The PDK used here is ASAP7 with modified .lib files: the timing, capacitance and power values were changed, while the .lef, .gds and wire RC files are unchanged. All results below are for the modified .lib, and differ from what the original PDK gives.

## config.mk

```make
export PLATFORM = asap7
export DESIGN_NAME = uart_rx
export DESIGN_NICKNAME = d
export VERILOG_FILES = /design/src/rtl/uart_rx.sv
export SDC_FILE = /design/constraint.sdc
export NUM_CORES = 1
export LEC_CHECK = 0
export BUFFER_PORTS_ARGS = -buffer_cell BUFx2_ASAP7_75t_R
export CORE_ASPECT_RATIO = 0.6
export CORE_MARGIN = 1
export CORE_UTILIZATION = 60
export CORNER = TC
export DETAILED_ROUTE_END_ITERATION = 12
export HOLD_SLACK_MARGIN = 5.0
export PLACE_DENSITY = 0.79
export SYNTH_ARGS = -nofsm -noshare
export SYNTH_HDL_FRONTEND = slang
export SYNTH_SLANG_ARGS = --single-unit
export TC_NLDM_LIB_FILES = /design/modified/asap7sc7p5t_AO_RVT_TT_nldm_211120.lib /design/modified/asap7sc7p5t_INVBUF_RVT_TT_nldm_220122.lib /design/modified/asap7sc7p5t_OA_RVT_TT_nldm_211120.lib /design/modified/asap7sc7p5t_SIMPLE_RVT_TT_nldm_211120.lib /design/modified/asap7sc7p5t_SEQ_RVT_TT_nldm_220123.lib
```

## constraint.sdc

```tcl
# times in ps, capacitances in fF
create_clock -name clk -period 720 [get_ports clk]
set_input_delay 36 -clock clk [delete_from_list [all_inputs] [get_ports clk]]
set_output_delay 36 -clock clk [all_outputs]
set_load 2 [all_outputs]
```

## src/rtl/uart_rx.sv

```systemverilog
// uart_rx: 8N1 serial receiver with a 16-deep show-ahead receive FIFO.
//
// Ports:
//   clk          in   system clock, all logic on the rising edge
//   rst_n        in   synchronous active-low reset
//   uart_rx_pin  in   asynchronous serial line, idle high
//   read_uart    in   pop request for the FIFO head
//   uart_rx_data out  current FIFO head byte (valid while data_valid)
//   data_valid   out  FIFO holds at least one byte
//   frame_error  out  one-cycle pulse when a stop bit samples low
//   overrun      out  one-cycle pulse when a good byte is dropped on a full FIFO
//
// FSM states:
//   S_IDLE  | line idle, waiting for a falling edge
//   S_START | waiting half a bit to confirm the start bit
//   S_DATA  | sampling 8 data bits at mid-bit, LSB first
//   S_STOP  | sampling the stop bit, push or flag error
//   S_BREAK | stop bit was low; wait for the line to return high
module uart_rx #(
    parameter int CLOCK_FREQUENCY = 27000000,
    parameter int BAUD_RATE       = 115200
) (
    input  logic       clk,
    input  logic       rst_n,
    input  logic       uart_rx_pin,
    input  logic       read_uart,
    output logic [7:0] uart_rx_data,
    output logic       data_valid,
    output logic       frame_error,
    output logic       overrun
);

    localparam int BAUD_DIVISOR = CLOCK_FREQUENCY / BAUD_RATE;
    localparam int HALF_DIVISOR = BAUD_DIVISOR / 2;
    localparam logic [15:0] BAUD_LAST = 16'(BAUD_DIVISOR - 1);
    localparam logic [15:0] HALF_LAST = 16'(HALF_DIVISOR - 1);

    typedef enum logic [2:0] {
        S_IDLE,
        S_START,
        S_DATA,
        S_STOP,
        S_BREAK
    } state_t;

    logic        rx_meta_q, rx_s_q;
    state_t      state_q, state_d;
    logic [15:0] cnt_q, cnt_d;
    logic [2:0]  bit_idx_q, bit_idx_d;
    logic [7:0]  shift_q, shift_d;
    logic        push_req;
    logic        frame_error_q, frame_error_d;
    logic        overrun_q, overrun_d;

    logic [7:0]  fifo_q [16];
    logic [3:0]  head_q, head_d;
    logic [3:0]  tail_q, tail_d;
    logic [4:0]  count_q, count_d;
    logic [7:0]  rx_data_q, rx_data_d;
    logic        data_valid_q, data_valid_d;
    logic        pop, full, push_ok;

    // Receive FSM: next state and datapath.
    always_comb begin
        state_d       = state_q;
        cnt_d         = cnt_q;
        bit_idx_d     = bit_idx_q;
        shift_d       = shift_q;
        push_req      = 1'b0;
        frame_error_d = 1'b0;
        case (state_q)
            S_IDLE: begin
                if (!rx_s_q) begin
                    state_d = S_START;
                    cnt_d   = '0;
                end
            end
            S_START: begin
                if (cnt_q == HALF_LAST) begin
                    cnt_d     = '0;
                    bit_idx_d = '0;
                    // A line back high at mid-start-bit is a glitch, not a frame.
                    state_d   = rx_s_q ? S_IDLE : S_DATA;
                end else begin
                    cnt_d = cnt_q + 16'd1;
                end
            end
            S_DATA: begin
                if (cnt_q == BAUD_LAST) begin
                    shift_d   = {rx_s_q, shift_q[7:1]};
                    cnt_d     = '0;
                    bit_idx_d = bit_idx_q + 3'd1;
                    if (bit_idx_q == 3'd7) begin
                        state_d = S_STOP;
                    end
                end else begin
                    cnt_d = cnt_q + 16'd1;
                end
            end
            S_STOP: begin
                if (cnt_q == BAUD_LAST) begin
                    cnt_d = '0;
                    if (rx_s_q) begin
                        push_req = 1'b1;
                        state_d  = S_IDLE;
                    end else begin
                        frame_error_d = 1'b1;
                        state_d       = S_BREAK;
                    end
                end else begin
                    cnt_d = cnt_q + 16'd1;
                end
            end
            S_BREAK: begin
                if (rx_s_q) begin
                    state_d = S_IDLE;
                end
            end
            default: state_d = S_IDLE;
        endcase
    end

    // FIFO control. A pop in the same cycle frees the slot a full-FIFO push needs.
    always_comb begin
        pop       = read_uart && (count_q != 5'd0);
        full      = (count_q == 5'd16);
        push_ok   = push_req && (!full || pop);
        overrun_d = push_req && full && !pop;
        head_d    = pop ? head_q + 4'd1 : head_q;
        tail_d    = push_ok ? tail_q + 4'd1 : tail_q;
        count_d   = count_q;
        if (push_ok && !pop) begin
            count_d = count_q + 5'd1;
        end else if (!push_ok && pop) begin
            count_d = count_q - 5'd1;
        end
        data_valid_d = (count_d != 5'd0);
        // Show-ahead: if the slot being written becomes the head, bypass the array.
        rx_data_d = rx_data_q;
        if (count_d != 5'd0) begin
            if (push_ok && (tail_q == head_d)) begin
                rx_data_d = shift_q;
            end else begin
                rx_data_d = fifo_q[head_d];
            end
        end
    end

    always_ff @(posedge clk) begin
        if (!rst_n) begin
            rx_meta_q     <= 1'b1;
            rx_s_q        <= 1'b1;
            state_q       <= S_IDLE;
            cnt_q         <= '0;
            bit_idx_q     <= '0;
            shift_q       <= '0;
            frame_error_q <= 1'b0;
            overrun_q     <= 1'b0;
            head_q        <= '0;
            tail_q        <= '0;
            count_q       <= '0;
            rx_data_q     <= 8'h00;
            data_valid_q  <= 1'b0;
        end else begin
            rx_meta_q     <= uart_rx_pin;
            rx_s_q        <= rx_meta_q;
            state_q       <= state_d;
            cnt_q         <= cnt_d;
            bit_idx_q     <= bit_idx_d;
            shift_q       <= shift_d;
            frame_error_q <= frame_error_d;
            overrun_q     <= overrun_d;
            head_q        <= head_d;
            tail_q        <= tail_d;
            count_q       <= count_d;
            rx_data_q     <= rx_data_d;
            data_valid_q  <= data_valid_d;
        end
    end

    // Storage is not reset; the pointers and count define what is live.
    always_ff @(posedge clk) begin
        if (rst_n && push_ok) begin
            fifo_q[tail_q] <= shift_q;
        end
    end

    assign uart_rx_data = rx_data_q;
    assign data_valid   = data_valid_q;
    assign frame_error  = frame_error_q;
    assign overrun      = overrun_q;

endmodule

```

## asap7_excerpts/config.mk

```make
# Some lines of asap7/config.mk
# The design's config.mk overrides what is set with ?=.
export DONT_USE_CELLS          = *x1p*_ASAP7* *xp*_ASAP7*
export DONT_USE_CELLS          += SDF* ICG*
export PLACE_DENSITY ?= 0.60
export MIN_ROUTING_LAYER       ?= M2
export MIN_CLK_ROUTING_LAYER   ?= M4
export MAX_ROUTING_LAYER       ?= M7
```

## asap7_excerpts/tech.lef

```lef
# Some lines of asap7/lef/asap7_tech_1x_201209.lef
LAYER M1
  TYPE ROUTING ;
  DIRECTION VERTICAL ;
  PITCH 0.036 ;
  WIDTH 0.018 ;
END M1
LAYER M2
  TYPE ROUTING ;
  DIRECTION HORIZONTAL ;
  WIDTH 0.018 ;
  PITCH 0.045 0.036 ;
END M2
LAYER M3
  TYPE ROUTING ;
  DIRECTION VERTICAL ;
  PITCH 0.036 ;
  WIDTH 0.018 ;
END M3
LAYER M4
  TYPE ROUTING ;
  DIRECTION HORIZONTAL ;
  PITCH 0.048 ;
  WIDTH 0.024 ;
END M4
LAYER M5
  TYPE ROUTING ;
  DIRECTION VERTICAL ;
  PITCH 0.048 ;
  WIDTH 0.024 ;
END M5
LAYER M6
  TYPE ROUTING ;
  DIRECTION HORIZONTAL ;
  PITCH 0.064 ;
  WIDTH 0.032 ;
END M6
LAYER M7
  TYPE ROUTING ;
  DIRECTION VERTICAL ;
  PITCH 0.064 ;
  WIDTH 0.032 ;
  TYPE ROUTING ;
  DIRECTION VERTICAL ;
END M7
# Some lines of asap7/lef/asap7sc7p5t_28_R_1x_220121a.lef
SITE asap7sc7p5t
  CLASS CORE ;
  SIZE 0.054 BY 0.270 ;
END asap7sc7p5t
```

## asap7_excerpts/setRC.tcl

```tcl
# Some lines of asap7/setRC.tcl
# kohm/um and fF/um, for estimates until the routed wires are extracted.
set_layer_rc -layer M2 -resistance 4.62311E-02 -capacitance 1.84542E-01
set_layer_rc -layer M3 -resistance 3.63251E-02 -capacitance 1.53955E-01
set_layer_rc -layer M4 -resistance 2.03083E-02 -capacitance 1.89434E-01
set_layer_rc -layer M5 -resistance 1.93005E-02 -capacitance 1.71593E-01
set_layer_rc -layer M6 -resistance 1.18619E-02 -capacitance 1.76146E-01
set_layer_rc -layer M7 -resistance 1.25311E-02 -capacitance 1.47030E-01
set_wire_rc -signal -resistance 3.23151E-02 -capacitance 1.73323E-01
set_wire_rc -clock -resistance 5.13971E-02 -capacitance 1.44549E-01
```

## asap7_excerpts/modified/cells.lib

```liberty
/* modified .lib: these are not the original PDK's values */
/* An excerpt, not the whole library; the values are the modified ones that the flow read. It holds,
   for a selection of cell families, the type with the most total area after synthesis of the first
   run. It also covers part of the worst setup path after layout of the first run. Some of that
   path's arcs have their delay table, with only the index points near the path's slews and loads.
   Where several tables fit an arc's edges, the slowest sets its delay; tables that set no delay on
   this path are left out. The other tables are samples, cut to their first index points. Units and
   nominal conditions, the same in each file, are given once. Other cells, attributes and tables are
   omitted. */
/* /design/modified/asap7sc7p5t_AO_RVT_TT_nldm_211120.lib (modified) */
library (asap7sc7p5t_AO_RVT_TT_nldm_211120) {
  delay_model : table_lookup;
  capacitive_load_unit (1,ff);
  leakage_power_unit : "1pW";
  time_unit : "1ps";
  voltage_unit : "1V";
  nom_voltage : 0.7;
  lu_table_template (delay_template_7x7_x1) {
    variable_1 : input_net_transition;
    variable_2 : total_output_net_capacitance;
  }
  cell (AO21x1_ASAP7_75t_R) {
    area : 0.08748;
    leakage_power () {
      value : 154.093;
    }
    pin (Y) {
      direction : output;
      function : "(A1 * A2) + (B)";
      max_capacitance : 46.08;
    }
    pin (A1) {
      direction : input;
      capacitance : 0.405898;
      rise_capacitance : 0.405898;
      fall_capacitance : 0.39966;
    }
    pin (A2) {
      direction : input;
      capacitance : 0.416115;
      rise_capacitance : 0.416115;
      fall_capacitance : 0.415815;
    }
    pin (B) {
      direction : input;
      capacitance : 0.416638;
      rise_capacitance : 0.412092;
      fall_capacitance : 0.416638;
    }
  }
  cell (AOI211x1_ASAP7_75t_R) {
    area : 0.17496;
    pin (Y) {
      direction : output;
      function : "(!A1 * !B * !C) + (!A2 * !B * !C)";
      max_capacitance : 46.08;
      timing () {
        related_pin : "C";
        timing_sense : negative_unate;
        timing_type : combinational;
        when : "(!A1 * A2 * !B)";
        cell_fall (delay_template_7x7_x1) {
          index_1 ("10, 20");
          index_2 ("0.72, 1.44");
          values ( \
            "7.91173, 9.98827", \
            "10.282, 12.8828" \
          );
        }
      }
    }
    pin (A1) {
      direction : input;
      capacitance : 0.599587;
      rise_capacitance : 0.593754;
      fall_capacitance : 0.599587;
    }
    pin (A2) {
      direction : input;
      capacitance : 0.660692;
      rise_capacitance : 0.64917;
      fall_capacitance : 0.660692;
    }
    pin (B) {
      direction : input;
      capacitance : 0.642891;
      rise_capacitance : 0.632883;
      fall_capacitance : 0.642891;
    }
    pin (C) {
      direction : input;
      capacitance : 0.703859;
      rise_capacitance : 0.703859;
      fall_capacitance : 0.703362;
    }
  }
}
/* /design/modified/asap7sc7p5t_INVBUF_RVT_TT_nldm_220122.lib (modified) */
library (asap7sc7p5t_INVBUF_RVT_TT_nldm_211120) {
  lu_table_template (delay_template_7x7_x1) {
    variable_1 : input_net_transition;
    variable_2 : total_output_net_capacitance;
  }
  cell (BUFx2_ASAP7_75t_R) {
    area : 0.0729;
    leakage_power () {
      value : 105.048;
    }
    pin (Y) {
      direction : output;
      function : "A";
      max_capacitance : 92.16;
    }
    pin (A) {
      direction : input;
      capacitance : 0.416738;
      rise_capacitance : 0.416738;
      fall_capacitance : 0.416699;
    }
  }
  cell (BUFx3_ASAP7_75t_R) {
    area : 0.08748;
    pin (Y) {
      direction : output;
      function : "A";
      max_capacitance : 92.16;
      timing () {
        related_pin : "A";
        timing_sense : positive_unate;
        timing_type : combinational;
        cell_rise (delay_template_7x7_x1) {
          index_1 ("40, 80, 160");
          index_2 ("11.52, 23.04");
          values ( \
            "43.044, 59.4692", \
            "50.7851, 67.2409", \
            "61.2968, 77.696" \
          );
        }
      }
    }
    pin (A) {
      direction : input;
      capacitance : 0.49108;
      rise_capacitance : 0.49108;
      fall_capacitance : 0.491061;
    }
  }
  cell (INVx1_ASAP7_75t_R) {
    area : 0.04374;
    leakage_power () {
      value : 68.0412;
    }
    pin (Y) {
      direction : output;
      function : "!A";
      max_capacitance : 46.08;
      timing () {
        related_pin : "A";
        timing_sense : negative_unate;
        timing_type : combinational;
        cell_rise (delay_template_7x7_x1) {
          index_1 ("5, 10");
          index_2 ("0.72, 1.44, 2.88");
          values ( \
            "7.80508, 11.1206, 17.6003", \
            "9.83028, 13.126, 19.5636" \
          );
        }
      }
    }
    pin (A) {
      direction : input;
      capacitance : 0.613729;
      rise_capacitance : 0.613729;
      fall_capacitance : 0.613451;
    }
  }
}
/* /design/modified/asap7sc7p5t_OA_RVT_TT_nldm_211120.lib (modified) */
library (asap7sc7p5t_OA_RVT_TT_nldm_211120) {
  lu_table_template (delay_template_7x7_x1) {
    variable_1 : input_net_transition;
    variable_2 : total_output_net_capacitance;
  }
  power_lut_template (power_template_7x7_x1) {
    variable_1 : input_transition_time;
    variable_2 : total_output_net_capacitance;
  }
  cell (OA21x2_ASAP7_75t_R) {
    area : 0.10206;
    leakage_power () {
      value : 236.503;
    }
    pin (Y) {
      direction : output;
      function : "(A1 * B) + (A2 * B)";
      max_capacitance : 92.16;
      timing () {
        related_pin : "A1";
        timing_sense : positive_unate;
        timing_type : combinational;
        cell_fall (delay_template_7x7_x1) {
          index_1 ("20, 40");
          index_2 ("1.44, 2.88, 5.76");
          values ( \
            "24.8764, 28.0018, 33.175", \
            "29.0149, 32.162, 37.3721" \
          );
        }
      }
      internal_power () {
        related_pin : "B";
        when : "(!A1 * A2)";
        rise_power (power_template_7x7_x1) {
          index_1 ("5, 10, 20");
          index_2 ("1.44, 2.88, 5.76");
          values ( \
            "0.125291, 0.131346, 0.137489", \
            "0.12262, 0.128492, 0.134792", \
            "0.119602, 0.12232, 0.129163" \
          );
        }
      }
    }
    pin (A1) {
      direction : input;
      capacitance : 0.465935;
      rise_capacitance : 0.459602;
      fall_capacitance : 0.465935;
    }
    pin (A2) {
      direction : input;
      capacitance : 0.491308;
      rise_capacitance : 0.490496;
      fall_capacitance : 0.491308;
    }
    pin (B) {
      direction : input;
      capacitance : 0.481029;
      rise_capacitance : 0.481029;
      fall_capacitance : 0.474693;
    }
  }
}
/* /design/modified/asap7sc7p5t_SIMPLE_RVT_TT_nldm_211120.lib (modified) */
library (asap7sc7p5t_SIMPLE_RVT_TT_nldm_211120) {
  lu_table_template (delay_template_7x7_x1) {
    variable_1 : input_net_transition;
    variable_2 : total_output_net_capacitance;
  }
  power_lut_template (power_template_7x7_x1) {
    variable_1 : input_transition_time;
    variable_2 : total_output_net_capacitance;
  }
  cell (AND2x2_ASAP7_75t_R) {
    area : 0.08748;
    pin (Y) {
      direction : output;
      function : "(A * B)";
      max_capacitance : 92.16;
      timing () {
        related_pin : "B";
        timing_sense : positive_unate;
        timing_type : combinational;
        cell_rise (delay_template_7x7_x1) {
          index_1 ("80, 160");
          index_2 ("1.44, 2.88");
          values ( \
            "35.2068, 38.8389", \
            "43.89, 47.7219" \
          );
        }
      }
    }
    pin (A) {
      direction : input;
      capacitance : 0.367328;
      rise_capacitance : 0.367328;
      fall_capacitance : 0.357278;
    }
    pin (B) {
      direction : input;
      capacitance : 0.400005;
      rise_capacitance : 0.399779;
      fall_capacitance : 0.400005;
    }
  }
  cell (AND3x1_ASAP7_75t_R) {
    area : 0.08748;
    leakage_power () {
      value : 74.5624;
    }
    pin (Y) {
      direction : output;
      function : "(A * B * C)";
      max_capacitance : 46.08;
    }
    pin (A) {
      direction : input;
      capacitance : 0.448214;
      rise_capacitance : 0.447718;
      fall_capacitance : 0.448214;
    }
    pin (B) {
      direction : input;
      capacitance : 0.420291;
      rise_capacitance : 0.420291;
      fall_capacitance : 0.411237;
    }
    pin (C) {
      direction : input;
      capacitance : 0.41974;
      rise_capacitance : 0.41974;
      fall_capacitance : 0.409851;
    }
  }
  cell (NAND2x1_ASAP7_75t_R) {
    area : 0.08748;
    leakage_power () {
      value : 67.5143;
    }
    pin (Y) {
      direction : output;
      function : "(!A) + (!B)";
      max_capacitance : 46.08;
      timing () {
        related_pin : "A";
        timing_sense : negative_unate;
        timing_type : combinational;
        cell_rise (delay_template_7x7_x1) {
          index_1 ("5, 10, 20");
          index_2 ("0.72, 1.44");
          values ( \
            "11.1035, 14.2752", \
            "12.939, 16.2148", \
            "16.8532, 20.0673" \
          );
        }
      }
      internal_power () {
        related_pin : "B";
        rise_power (power_template_7x7_x1) {
          index_1 ("5, 10");
          index_2 ("0.72, 1.44, 2.88");
          values ( \
            "0.100825, 0.104836, 0.108085", \
            "0.0968588, 0.100001, 0.103636" \
          );
        }
      }
    }
    pin (A) {
      direction : input;
      capacitance : 0.792146;
      rise_capacitance : 0.792146;
      fall_capacitance : 0.763177;
    }
    pin (B) {
      direction : input;
      capacitance : 0.792265;
      rise_capacitance : 0.791074;
      fall_capacitance : 0.792265;
    }
  }
  cell (NOR2x1_ASAP7_75t_R) {
    area : 0.08748;
    leakage_power () {
      value : 96.8341;
    }
    pin (Y) {
      direction : output;
      function : "(!A * !B)";
      max_capacitance : 46.08;
      timing () {
        related_pin : "A";
        timing_sense : negative_unate;
        timing_type : combinational;
        cell_rise (delay_template_7x7_x1) {
          index_1 ("5, 10, 20");
          index_2 ("0.72, 1.44, 2.88");
          values ( \
            "9.97086, 12.985, 18.923", \
            "11.5862, 14.6242, 20.593", \
            "14.151, 17.5314, 23.5323" \
          );
        }
      }
    }
    pin (A) {
      direction : input;
      capacitance : 0.871183;
      rise_capacitance : 0.838456;
      fall_capacitance : 0.871183;
    }
    pin (B) {
      direction : input;
      capacitance : 0.884947;
      rise_capacitance : 0.884947;
      fall_capacitance : 0.882798;
    }
  }
  cell (OR3x1_ASAP7_75t_R) {
    area : 0.08748;
    leakage_power () {
      value : 133.362;
    }
    pin (Y) {
      direction : output;
      function : "(A) + (B) + (C)";
      max_capacitance : 46.08;
      timing () {
        related_pin : "C";
        timing_sense : positive_unate;
        timing_type : combinational;
        cell_rise (delay_template_7x7_x1) {
          index_1 ("20, 40, 80");
          index_2 ("2.88, 5.76, 11.52");
          values ( \
            "38.5347, 54.2841, 85.4888", \
            "44.8039, 60.5873, 91.8227", \
            "52.9805, 69.0194, 100.226" \
          );
        }
      }
    }
    pin (A) {
      direction : input;
      capacitance : 0.449547;
      rise_capacitance : 0.449547;
      fall_capacitance : 0.447953;
    }
    pin (B) {
      direction : input;
      capacitance : 0.420327;
      rise_capacitance : 0.411725;
      fall_capacitance : 0.420327;
    }
    pin (C) {
      direction : input;
      capacitance : 0.420544;
      rise_capacitance : 0.411139;
      fall_capacitance : 0.420544;
    }
  }
  cell (XNOR2x2_ASAP7_75t_R) {
    area : 0.16038;
    leakage_power () {
      value : 260.191;
    }
    pin (Y) {
      direction : output;
      function : "(A * B) + (!A * !B)";
      max_capacitance : 92.16;
      timing () {
        related_pin : "B";
        timing_sense : positive_unate;
        timing_type : combinational;
        when : "A";
        cell_rise (delay_template_7x7_x1) {
          index_1 ("20, 40, 80, 160");
          index_2 ("1.44, 2.88, 5.76");
          values ( \
            "23.3628, 26.5882, 32.1455", \
            "28.3962, 31.6661, 37.2173", \
            "35.3838, 38.7186, 44.371", \
            "44.9707, 48.5055, 54.3043" \
          );
        }
      }
    }
    pin (A) {
      direction : input;
      capacitance : 0.982382;
      rise_capacitance : 0.978077;
      fall_capacitance : 0.982382;
    }
    pin (B) {
      direction : input;
      capacitance : 0.949751;
      rise_capacitance : 0.949751;
      fall_capacitance : 0.844128;
    }
  }
}
/* /design/modified/asap7sc7p5t_SEQ_RVT_TT_nldm_220123.lib (modified) */
library (asap7sc7p5t_SEQ_RVT_TT_nldm_220123) {
  lu_table_template (delay_template_7x7) {
    variable_1 : input_net_transition;
    variable_2 : total_output_net_capacitance;
  }
  power_lut_template (passive_power_template_7x1) {
    variable_1 : input_transition_time;
  }
  cell (DFFHQNx1_ASAP7_75t_R) {
    area : 0.2916;
    leakage_power () {
      value : 167.708;
    }
    pin (QN) {
      direction : output;
      function : "IQN";
      max_capacitance : 46.08;
      timing () {
        related_pin : "CLK";
        timing_sense : non_unate;
        timing_type : rising_edge;
        cell_rise (delay_template_7x7) {
          index_1 ("10, 20");
          index_2 ("5.76, 11.52");
          values ( \
            "64.2709, 84.5968", \
            "67.0744, 87.4001" \
          );
        }
      }
    }
    pin (CLK) {
      direction : input;
      capacitance : 0.356052;
      rise_capacitance : 0.35585;
      fall_capacitance : 0.356052;
      internal_power () {
        when : "(!D * !QN)";
        fall_power (passive_power_template_7x1) {
          index_1 ("5, 10, 20");
          values ( \
            "0.52793, 0.524773, 0.519346" \
          );
        }
      }
    }
    pin (D) {
      direction : input;
      capacitance : 0.419117;
      rise_capacitance : 0.419117;
      fall_capacitance : 0.41678;
    }
    ff (IQN,IQNN) {
      clocked_on : "CLK";
      next_state : "!D";
    }
  }
}
```

The following results are with the modified .lib, not the original.
# Word-level counts from Yosys, hierarchy flattened
# Memory sizes are Yosys's and may differ from the RTL's. A register that Yosys moved wholly into a read port is not among the register bits.
# Cells that the tools add are included.
# totals
latchBits	0
inputBits	4
out_inout_bits	11
mem_bits_rw	128
word_cells	81
n_memories	1
romBits	0
register_bits	48
# mem_list
name	words	width	rd	rd_clocked_by_memory_dff	write_ports	line	text
fifo_q	16	8	1	1	1	55	logic [7:0] fifo_q [16];
# classes
shift	0
bitwise	0
order_cmp	0
n_eq_ne	14
add_sub_neg	6
muxes	25
n_div	0
multipliers	0
reduce_logical	23
# op_table
operator	n
16-bit 2-to-1 mux	3
16-bit one-hot mux with 3 select lines	1
3-bit 2-to-1 mux	9
16-bit by 1-bit adder with 16-bit output, second input constant	1
16-bit by 7-bit == test with 1-bit output, second input constant	1
16-bit by 8-bit == test with 1-bit output, second input constant	1
3-bit one-hot mux with 5 select lines	1
2-bit inequality test, second input constant	6
5-bit 2-to-1 mux	2
5-bit nonzero test	2
4-bit by 1-bit adder with 4-bit output, second input constant	2
1-bit logical AND	7
3-bit by 2-bit == test with 1-bit output, second input constant	2
3-bit == test, second input constant	2
1-bit 2-to-1 mux	6
3-bit one-hot mux with 2 select lines	1
3-bit AND reduction	2
6-bit AND reduction	1
5-bit by 1-bit adder with 5-bit output, second input constant	1
5-bit == test, second input constant	1
5-bit by 1-bit subtractor with 5-bit output, second input constant	1
1-bit logical NOT	4
4-bit 2-to-1 mux	1
2-bit AND reduction	2
other kinds (8)	8

# Logic depth before layout (Yosys ltp)
# Gate-level depths: netlist of the first run.
# depth
word_depth	9
mapped_depth	12
depth_no_buf	8

# Least setup slack after synthesis of the first run
# Ideal clock, no wire load.
# synth_path
kind	reg-to-reg
startpoint	register state_q[1]
endpoint	register cnt_q[15]
required_ps	708.0
arrival_ps	399.7
path_buffers	1
path_stages_with_launch	10
setup_ps	12.0
synth_period_minus_slack_ps	411.6
setup_slack_ps	308.4
cell_sequence	DFFHQNx1 > BUFx4f > NAND2x2 > OAI21x1 > OR4x1 > OR4x1 > OR3x1 > OR4x1 > XOR2x2 > AND2x4
# synth_via
elab_chain_cells	4
word_cells_on_any_way	9
cone_classes	eq/ne (4); mux (1); reduce/logical (4)
# synth_lines
item	line	text
start, declared	47	state_t state_q, state_d;
start signal, assigned	167	state_q <= state_d;
3-bit by 2-bit == test with 1-bit output	71	case (state_q)
2-bit OR reduction (no source line)	n/a	
3-bit nonzero test (no source line)	n/a	
2-bit AND reduction (no source line)	n/a	
end signal, assigned	168	cnt_q <= cnt_d;
end, declared	48	logic [15:0] cnt_q, cnt_d;
# Several ways; a longest one is shown, not always the timed one.
# A chain may end at the register's enable or synchronous reset.

# Worst setup path in the final report of the first run
# layout_path
startpoint	register count_q[0]
endpoint	register rx_data_q[6] (netlist: uart_rx_data[6]) (read register of fifo_q)
# layout_via
elab_chain_cells	9
word_cells_on_any_way	16
cone_classes	add/sub (2); eq/ne (1); mux (3); reduce/logical (10)
# layout_lines
item	line	text
start, declared	58	logic [4:0] count_q, count_d;
start signal, assigned	175	count_q <= count_d;
5-bit == test or 5-bit nonzero test (tied branches)	126, 125	
1-bit logical NOT or 1-bit logical AND (tied branches)	127, 125	
1-bit logical OR	127	push_ok = push_req && (!full || pop);
1-bit logical AND	127	
1-bit logical NOT	134	end else if (!push_ok && pop) begin
1-bit logical AND	134	
5-bit 2-to-1 mux	134	
5-bit 2-to-1 mux	132	if (push_ok && !pop) begin
5-bit nonzero test	140	if (count_d != 5'd0) begin
end, declared	59	logic [7:0] rx_data_q, rx_data_d;
# Several ways; a longest one is shown, not always the timed one.

# Use of the excerpt's cells after synthesis of the first run
# synth_cell_usage
cell	n	area_um2
DFFHQNx1	184	53.654
OA21x2	160	16.330
NAND2x1	149	13.035
AO21x1	87	7.611
BUFx2	91	6.634
AND3x1	62	5.424
INVx1	83	3.630
AND2x2	35	3.062
OR3x1	33	2.887
AOI211x1	16	2.799
XNOR2x2	11	1.764
NOR2x1	11	0.962
other types (25)	170	21.389
all cells	1092	139.181

# Slew, load and delay along the final worst setup path of the first run
# Extracted parasitics: loads include the wires, and delays are computed at the effective capacitance, not at the whole load.
# layout_path_start
kind	reg-to-reg
launch_clock_arrival_ps	86.0
# layout_arcs
cell	pins	edge_in_out	wire_delay_in_ps	input_transition_ps	fanout	output_load_fF	arc_delay_ps
DFFHQNx1	CLK -> QN	rise -> rise	0.0	15.6	8	6.29	67.3
AND5x2	B -> Y	rise -> rise	1.0	57.9	10	6.89	57.2
OR3x1	C -> Y	rise -> rise	1.1	41.3	11	8.16	73.0
BUFx3	A -> Y	rise -> rise	2.2	107.8	29	16.99	59.4
AND2x2	A -> Y	rise -> rise	3.1	64.6	12	10.86	48.8
XNOR2x2	B -> Y	rise -> rise	2.6	55.6	2	0.84	29.7
AND5x1	C -> Y	rise -> rise	0.0	9.4	12	8.57	68.8
AND2x2	B -> Y	rise -> rise	3.0	86.4	1	0.79	34.2
AOI211x1	C -> Y	rise -> fall	0.1	11.1	1	0.53	7.6
OA21x2	A1 -> Y	fall -> fall	0.0	34.8	1	0.54	26.0
# layout_capture
arrival_ps	571.3
required_ps	800.5
setup_slack_ps	229.2

The following results are with the modified .lib, not the original.
==> run_results.csv, run 1 <==
group,metric,value,unit
yosys,ys.flop_type,"DFFHQNx1",
yosys,synth-seq-cells,184,
cts,cts_tree,"done",
yosys,yosysSeqAreaShare,0.386,
worst_hold_path,hold_end,"overrun",
pwr,power_leakage,144,nW
setup_path,reg2reg_to,"uart_rx_data[6]",
detailed_routing,via_per_inst,8.63,
layout,design_area,141,um2
timing,max_freq,2040,MHz
timing,fin_skew,6.28,ps
detailed_routing,detail-route-antenna-nets,0,
yosys,synth_cell_types,37,
setup_path,worstPathRequired,801,ps
timing,fin_tns_setup,0,ps
yosys,synth_top_area_frac,0.386,
layout,drive_gt1_frac,0.291,
cts,cts.repair.resized,0,
yosys,synth_adder_area_share,0,
place,gp_congestion,0.601,
floorplanning,die-area,299,um2
setup_path,reg2reg_slack,229,ps
setup_path,cpPeakStageDelay,73,ps
place,dpl.cell_count,1101,
layout,diodes,0,
cts,cts.clk_slew.worst_paths,16,ps
timing,setup_violations,0,
yosys,yosys.area.top_type,"DFFHQNx1",
detailed_routing,routedWlPerCell,2.57,um
global_routing,track_usage,0.117,
yosys,synth_compound_area_frac,0.279,
worst_hold_path,min_from,"read_uart",
floorplanning,start_util,0.612,
floorplanning,ios,15,
detailed_routing,drc,0,
timing,fin_crit_sh,0.682,
floorplanning,die_w,21.7,um
place,placed_area,136,um2
timing,min_period,491,ps
detailed_routing,drt_first_iter_violations,278,
setup_path,crit_type,"flip-flop to flip-flop",
timing,drv_slew,0,
cts,cts_made_buffers,17,
setup_path,reg2reg_from,"count_q[0]",
yosys,synthSimpleGateAreaFrac,0.241,
pwr,vdd_drop_max,1580,uV
flow_run,maxCapViolCount,0,
detailed_routing,routed_wl,2920,um
detailed_routing,dr_total_vias,9808,
floorplanning,die_h,13.8,um
global_routing,grt-ovfl-total,0,
yosys,synthesis.area,139,um2
global_routing,grt_pass1_wl,4400,um
layout,syn_to_final_growth,1.25,%
layout,instances_no_fill,1136,
cts,h-tree-depth,4,
cts,root_buffer,"BUFx4",
yosys,netlist_instances,1092,
setup_path,start_kind,"flip-flop",
yosys,avgSynthCellArea,0.127,um2
yosys,yosys-top-cells-area,"DFFHQNx1, OA21x2, NAND2x1",
detailed_routing,dr.pass1.iters,4,
setup_path,crit_fanout,29,
cts,clock_path_buffers,2,
setup_path,slowest_stage,"OR3x1",
setup_path,crit_buf_inv,1,
yosys,ys_warn_count,1,
cts,clk_latency,87,ps
global_routing,grt_max_degree,45,
yosys,synthXorXnorAreaFrac,0.0184,
pwr,power_density,4380,nW/um2
yosys,synth_comb_area_leader,"compound AO/OA/AOI/OAI gates",
floorplanning,core,228,um2
timing,tightestPinTransition,240,ps
cts,postCtsSetupBuffers,0,
setup_path,rr_worst_depth,9,
global_routing,grt_pass1_vias,8151,
yosys,yosysMostFrequentCell,"DFFHQNx1",
setup_path,cpLargestDelayFamily,"simple AND/OR/NAND/NOR gates",
outcome,status,"complete, no violations",
place,dp_hpwl,2000,um
timing,rsz0062_at_grt,"no",
setup_path,arrival,571,ps
setup_path,critPathMostFrequentCell,"AND2x2",
timing,relSlewSlack,0.249,
worst_hold_path,hold_depth,4,
timing,hold_viol,0,
place,io_buffers,14,
yosys,syn_nets,1096,
floorplanning,rows,43,
cts,clock-sinks,184,
layout,num-nets-final,1041,
setup_path,worst_setup_path_end_kind,"flip-flop",
worst_hold_path,min_path_type,"input port to flip-flop",
yosys,ys_async_sr_fraction,0,
yosys,netlist_top_cells_count,"DFFHQNx1, OA21x2, NAND2x1",
setup_path,crit_chain,"AND5x2 -> OR3x1 -> BUFx3 -> AND2x2 -> XNOR2x2 -> AND5x1 -> AND2x2 -> AOI211x1 -> OA21x2",
## worst max-delay path by stage
stage | slack (ps) | depth (start not counted) | from | endpoint
finish | 229 | 9 | count_q[0] | uart_rx_data[6]
global route | 217 | 9 | count_q[0] | uart_rx_data[5]
CTS | 237 | 9 | count_q[0] | uart_rx_data[0]
detailed placement | 230 | 10 | read_uart | uart_rx_data[6]
global placement | 234 | 10 | read_uart | uart_rx_data[4]
floorplan | 308 | 9 | state_q[1] | cnt_q[15]
## timing repair
action | 4_1_cts | 5_1_grt
hold buffers | 3 | 0
hold endpoints to repair | 2 | 0
endpoints found under the setup margin | 0 | 0
## kinds of logic after synthesis
family | after synthesis
and+or+nand+nor | 361
AOI/OAI and AO/OA | 354
DFF | 184
xor gates and xnor gates | 16
buffers and inverters | 177
## area by class of cell
type                    count  area [um2]
well taps                  86        2.51
flip-flops and latches    184        53.7
multi-input cells         731        74.9
repair buffers             20        1.50
clock buffers              22        4.04
inverters                  83        3.63
fillers                  1169        86.7
clock inverters            10       0.700
## metrics by stage
step / power (mW) / setup slack, ps / utilization / hold slack [ps]
2_1_floorplan: 0.427 / 308 / - / 39.2
3_3_place_gp: 0.445 / 234 / 0.597 / 41.6
3_5_place_dp: 0.445 / 230 / 0.597 / 40.0
4_1_cts: 0.615 / 237 / 0.619 / 8.87
5_1_grt: 0.632 / 217 / 0.619 / 8.84
6_report: 0.617 / 229 / 0.619 / 11.1
## metal layers
metal | share of wire | routed length, um | up-vias | global-route usage
M7 | 0 | 0 | - | 0
M6 | 0 | 0 | 0 | 0
M5 | 0.015 | 43 | 2 | 0.0267
M4 | 0.15 | 434 | 46 | 0.0417
M3 | 0.40 | 1160 | 759 | 0.183
M2 | 0.44 | 1280 | 5324 | 0.328
M1 | - | - | 3677 | -
## sequential cells by signal (all words and copies together) (netlist names), 4 cells and up
| signal | cells |
|---|---|
| count_q | 5 |
| shift_q | 8 |
| uart_rx_data | 8 |
| fifo_q | 128 |
| cnt_q | 16 |
| head_q | 4 |
| tail_q | 4 |
## worst min-delay path, delay by kind of cell
family | cells | cell delay (ps)
and+or+nand+nor | 2 | 40
buffers and inverters | 2 | 32
## cell usage in the layout (no fill, tap or decap), types with 2 or more instances in the layout
| cell | instances |
|---|---|
| INVx1 | 83 |
| AOI221x1 | 10 |
| INVx4 | 3 |
| BUFx2 | 19 |
| AOI211x1 | 16 |
| AO33x2 | 6 |
| OA21x2 | 160 |
| OR3x1 | 33 |
| XNOR2x2 | 11 |
| AO32x1 | 13 |
| OR4x1 | 16 |
| OA211x2 | 20 |
| AO21x1 | 87 |
| AOI21x1 | 10 |
| NAND2x1 | 149 |
| NAND3x1 | 10 |
| AO22x1 | 2 |
| NOR2x1 | 11 |
| OR2x2 | 11 |
| INVx2 | 5 |
| BUFx10 | 16 |
| OAI21x1 | 23 |
| DFFHQNx1 | 184 |
| AND4x1 | 20 |
| AO221x1 | 3 |
| BUFx8 | 3 |
| AND5x1 | 10 |
| BUFx3 | 3 |
| AND3x1 | 62 |
| INVx3 | 2 |
| AND2x2 | 35 |
| XOR2x2 | 5 |
## report_power, final
| part | total (mW) | switching (mW) | internal (mW) |
|---|---|---|---|
| combinational | 0.137 | 0.0922 | 0.0447 |
| clock | 0.177 | 0.0932 | 0.0839 |
| sequential | 0.303 | 0.00962 | 0.293 |
Power figures use the tool's default switching activity.
==> run 2, diff against run 1 <==
clock period = 497 ps   (was 720 ps; I/O delays follow)
The following results are with the modified .lib, not the original.
==> run 2 against run 1 <==
  * Die area stayed put
  * Non-clock buffer count rose by 13
  * First-iteration DRC count is 9.7% higher
  * Wire length is 5.9% lower
  * Fmax rose by 10%
  * Clock skew shrank 0.61 ps
  * Total power grew 44%
  * Cell count grew 0.97%
  * Global-route usage down 0.60 points
  * Sequential share of layout area shrank 0.25 points
  * Combinational power grew 48%
  * Critical path type unchanged
  * Critical endpoint is now cnt_q[15]
==> run_results.csv, run 2 (synthesis gave the netlist of run 1 again) <==
group,metric,value,unit
outcome,status,"complete, no violations",
floorplanning,die-area,299,um2
timing,tightestPinTransition,178,ps
setup_path,rr_worst_depth,8,
layout,syn_to_final_growth,1.93,%
floorplanning,rows,43,
pwr,power_density,6270,nW/um2
global_routing,grt_pass1_vias,8103,
cts,cts_tree,"done",
global_routing,grt-ovfl-total,0,
place,io_buffers,14,
cts,cts_made_buffers,17,
timing,max_freq,2250,MHz
layout,regMostFlops,"fifo_q",
cts,clock_path_buffers,2,
layout,top_regs,"fifo_q x128, cnt_q x16",
setup_path,worst_setup_path_end_kind,"flip-flop",
cts,h-tree-depth,4,
timing,fin_skew,5.67,ps
detailed_routing,drc,0,
layout,drive_gt1_frac,0.299,
cts,clk_latency,86,ps
layout,largest_reg_flops,128,
cts,cts.clk_slew.worst_paths,16,ps
place,dp_hpwl,1950,um
detailed_routing,drt_first_iter_violations,305,
cts,cts.repair.resized,0,
layout,utilization,0.623,
detailed_routing,detail-route-antenna-nets,0,
timing,setup_violations,0,
setup_path,crit_type,"flip-flop to flip-flop",
worst_hold_path,hold_depth,5,
setup_path,worstPathRequired,571,ps
flow_run,maxCapViolCount,0,
detailed_routing,routedWlPerCell,2.39,um
timing,fin_ws,52.3,ps
setup_path,start_kind,"flip-flop",
cts,root_buffer,"BUFx4",
timing,rsz0062_at_grt,"no",
timing,relSlewSlack,0.443,
layout,n_fill_cell,1158,
layout,num-nets-final,1054,
timing,fin_crit_sh,0.895,
detailed_routing,dr.pass1.iters,4,
floorplanning,core,228,um2
detailed_routing,dr_total_vias,9653,
setup_path,crit_fanout,8,
floorplanning,die_h,13.8,um
global_routing,track_usage,0.111,
global_routing,grt_pass1_wl,4270,um
layout,diodes,0,
place,gp_congestion,0.620,
layout,layout_common_cells,"DFFHQNx1, OA21x2, NAND2x1",
floorplanning,die_w,21.7,um
floorplanning,ios,15,
detailed_routing,routed_wl,2740,um
cts,clock-sinks,184,
setup_path,arrival,518,ps
pwr,vdd_drop_max,2780,uV
timing,hold_viol,0,
place,place_ws,60.1,ps
timing,min_period,445,ps
timing,drv_slew,0,
pwr,power_leakage,145,nW
detailed_routing,via_per_inst,8.42,
worst_hold_path,min_path_type,"input port to flip-flop",
floorplanning,start_util,0.612,
global_routing,grt_max_degree,44,
timing,fin_tns_setup,0,ps
layout,final_common_cell,"DFFHQNx1",
timing,worst_hold_slack,18.7,ps
==> run 2: cell types whose count changed in the layout (fill, tap and decap cells not counted), sizes merged <==
cell	delta
BUF	+14
INV	-3
==> run 2: where the power goes <==
part	leakage [nW]	internal [mW]	switching (mW)	total, mW
combinational	111	0.0662	0.137	0.203
sequential	28.9	0.425	0.0108	0.436
clock	5.23	0.122	0.129	0.250
total	145	0.613	0.276	0.889
==> run 2: worst max-delay path: stages (launching register included) <==
cell and delay (ps):
DFFHQNx1 62, NAND2x2 25, OAI21x1 19, OR4x1 81, OR4x1 78, OR3x1 55, OR4x1 62, XOR2x2 33
AND2x4 16
==> run 2: cell type report <==
class,instances,area [um2],share of cell area
well taps,86,2.51,0.0177
inverters,83,3.63,0.0256
multi-input cells,731,74.9,0.528
flip-flops and latches,184,53.7,0.378
clock inverters,7,0.481,0.00339
clock buffers,23,4.11,0.0290
repair buffers,33,2.60,0.0183
==> run 2: path summary, 6_finish.rpt <==
path / end / from / slack [ps]
max reg2reg: cnt_q[15] / state_q[0] / 52
min: overrun / read_uart / 19
max: cnt_q[15] / state_q[0] / 52
min reg2reg: rx_s_q / rx_meta_q / 37
==> run 2: what timing repair did <==
action,in CTS,in global routing
setup buffers,0,0
endpoints found under the hold margin,3,1
hold buffers,5,1
==> run 2: per-stage QoR <==
stage,power [mW],cells,cell area [um2]
after detailed placement,0.648,1111,137
after CTS,0.888,1146,142
after global placement,0.649,1111,137
after global routing,0.914,1147,142
final,0.889,1147,142
after floorplan,0.619,1092,139
==> run 2: routing by layer <==
layer / global-route usage / vias to the layer above / wire [um]
M4: 0.0408 / 47 / 367
M1: - / 3701 / -
M3: 0.174 / 669 / 1100
M7: 0 / - / 0
M5: 0.0222 / 0 / 39
M2: 0.312 / 5236 / 1240
M6: 0 / 0 / 0
==> run 3, diff against run 2 <==
CTS_BUF_LIST = BUFx8_ASAP7_75t_R BUFx16f_ASAP7_75t_R   (was default)
The following results are with the modified .lib, not the original.
==> run 3 against run 2 <==
  * Sequential power barely moved
  * Final area up 1.2%
  * Register-to-register slack about the same
  * Clock-buffer cell count is 3 lower
  * Critical endpoint unchanged
  * Largest power group unchanged
==> run_results.csv, run 3 (synthesis gave the netlist of run 1 again) <==
group,metric,value,unit
global_routing,grt_pass1_vias,8147,
floorplanning,die_h,13.8,um
pwr,intPower,0.673,mW
setup_path,start_kind,"flip-flop",
pwr,clkPwrFrac,0.336,
setup_path,cpLargestDelayFamily,"simple AND/OR/NAND/NOR gates",
timing,tightestPinTransition,173,ps
timing,fin_tns_setup,0,ps
timing,rsz0062_at_grt,"no",
cts,root_buffer,"BUFx8",
layout,regArea,53.7,um2
setup_path,arrival,511,ps
global_routing,track_usage,0.112,
cts,clock_path_buffers,2,
detailed_routing,drc,0,
timing,drv_slew,0,
floorplanning,ios,15,
cts,h-tree-depth,4,
layout,design_area,143,um2
flow_run,maxCapViolCount,0,
worst_hold_path,min_path_type,"input port to flip-flop",
pwr,vdd_drop_max,2750,uV
detailed_routing,via_per_inst,8.48,
global_routing,grt-ovfl-total,0,
pwr,switching_share,0.301,
timing,hold_viol,0,
pwr,power_leakage,147,nW
floorplanning,core,228,um2
layout,n_fill_cell,1136,
cts,cts_made_buffers,17,
timing,relSlewSlack,0.460,
setup_path,critPathMostFrequentCell,"OR4x1",
layout,regMostFlops,"fifo_q",
timing,setup_violations,0,
pwr,power_density,6710,nW/um2
detailed_routing,routedWlPerCell,2.42,um
layout,num-nets-final,1051,
layout,final_common_cell,"DFFHQNx1",
timing,min_period,446,ps
setup_path,worst_setup_path_end_kind,"flip-flop",
setup_path,slowest_stage,"OR4x1",
setup_path,crit_fanout,8,
layout,drive_gt1_frac,0.294,
floorplanning,rows,43,
cts,clk_latency,80,ps
setup_path,cpPeakStageDelay,81,ps
place,dp_hpwl,1950,um
cts,cts.clk_slew.worst_paths,13,ps
detailed_routing,dr_total_vias,9706,
place,io_buffers,14,
setup_path,crit_buf_inv,0,
outcome,status,"complete, no violations",
layout,multiInputGateArea,74.9,um2
floorplanning,die_w,21.7,um
global_routing,grt_max_degree,44,
place,gp_congestion,0.620,
timing,fin_skew,7.51,ps
timing,max_freq,2240,MHz
setup_path,crit_type,"flip-flop to flip-flop",
detailed_routing,detail-route-antenna-nets,0,
detailed_routing,dr.pass1.iters,4,
layout,layout_common_cells,"DFFHQNx1, OA21x2, NAND2x1",
timing,fin_crit_sh,0.897,
global_routing,grt_pass1_wl,4300,um
layout,syn_to_final_growth,3.10,%
detailed_routing,drt_first_iter_violations,275,
place,placed_area,137,um2
detailed_routing,routed_wl,2770,um
floorplanning,die-area,299,um2
floorplanning,start_util,0.612,
setup_path,worstPathRequired,563,ps
layout,top_regs,"fifo_q x128, cnt_q x16",
layout,diodes,0,
setup_path,crit_chain,"NAND2x2 -> OAI21x1 -> OR4x1 -> OR4x1 -> OR3x1 -> OR4x1 -> XOR2x2 -> AND2x4",
cts,clock-sinks,184,
layout,largest_reg_flops,128,
cts,cts_tree,"done",
pwr,p_switching,0.290,mW
pwr,seqPwrFrac,0.454,
pwr,p_comb_frac,0.210,
==> run 3: cell types whose count changed in the layout (fill, tap and decap cells not counted) <==
cell     change
BUFx16f     +16
INVx1        +3
BUFx8        +1
BUFx4        -1
BUFx10      -16
BUFx2        -6
==> run 3: path summary, 6_finish.rpt <==
| check | startpoint | to | slack (ps) | depth (start not counted) |
|---|---|---|---|---|
| max | state_q[0] | cnt_q[15] | 51 | 8 |
| min | read_uart | overrun | 10 | 4 |
| max reg2reg | state_q[0] | cnt_q[15] | 51 | 8 |
| min reg2reg | rx_meta_q | rx_s_q | 36 | 1 |
==> run 3: worst min-delay path, cell delays in order <==
cell	delay, ps
BUFx2	14
BUFx2	18
NOR2x1	15
AND5x1	26
==> run 3: timing repair <==
action                                  CTS  global route
setup buffers                             0             0
endpoints found under the hold margin     2             0
gates resized for setup                   0             0
hold buffers                              3             0
endpoints found under the setup margin    0             0
==> run 3: power groups by stage <==
stage,Combinational (mW),Sequential (mW),Clock [mW]
floorplan,0.176,0.443,0
global placement,0.201,0.448,0
detailed placement,0.200,0.448,0
CTS,0.201,0.438,0.324
global route,0.214,0.438,0.339
finish,0.202,0.438,0.323
==> run 3: final cells by class <==
class / instances / share of cell area
Clock buffer: 20 / 0.0406
Sequential cell: 184 / 0.374
Multi-Input combinational cell: 731 / 0.522
Clock inverter: 10 / 0.00427
Timing Repair Buffer: 30 / 0.0166
Inverter: 83 / 0.0253
Tap cell: 86 / 0.0175
==> run 3: through the flow <==
stage	instances	setup WS [ps]	total power [mW]	hold WS [ps]	util
after global placement	1111	60.7	0.649	39.3	0.601
after global routing	1144	40.1	0.991	6.44	0.631
after floorplan	1092	85.4	0.619	39.2	-
final	1144	51.2	0.963	9.53	0.631
after CTS	1144	57.5	0.964	5.52	0.631
after detailed placement	1111	60.1	0.648	40.4	0.601
==> run 3: routing by layer <==
| layer | global-route usage | up-vias | wire, um |
|---|---|---|---|
| M1 | - | 3695 | - |
| M2 | 0.314 | 5287 | 1230 |
| M3 | 0.176 | 677 | 1100 |
| M4 | 0.0462 | 47 | 401 |
| M5 | 0.0203 | 0 | 37 |
| M6 | 0 | 0 | 0 |
| M7 | 0 | - | 0 |
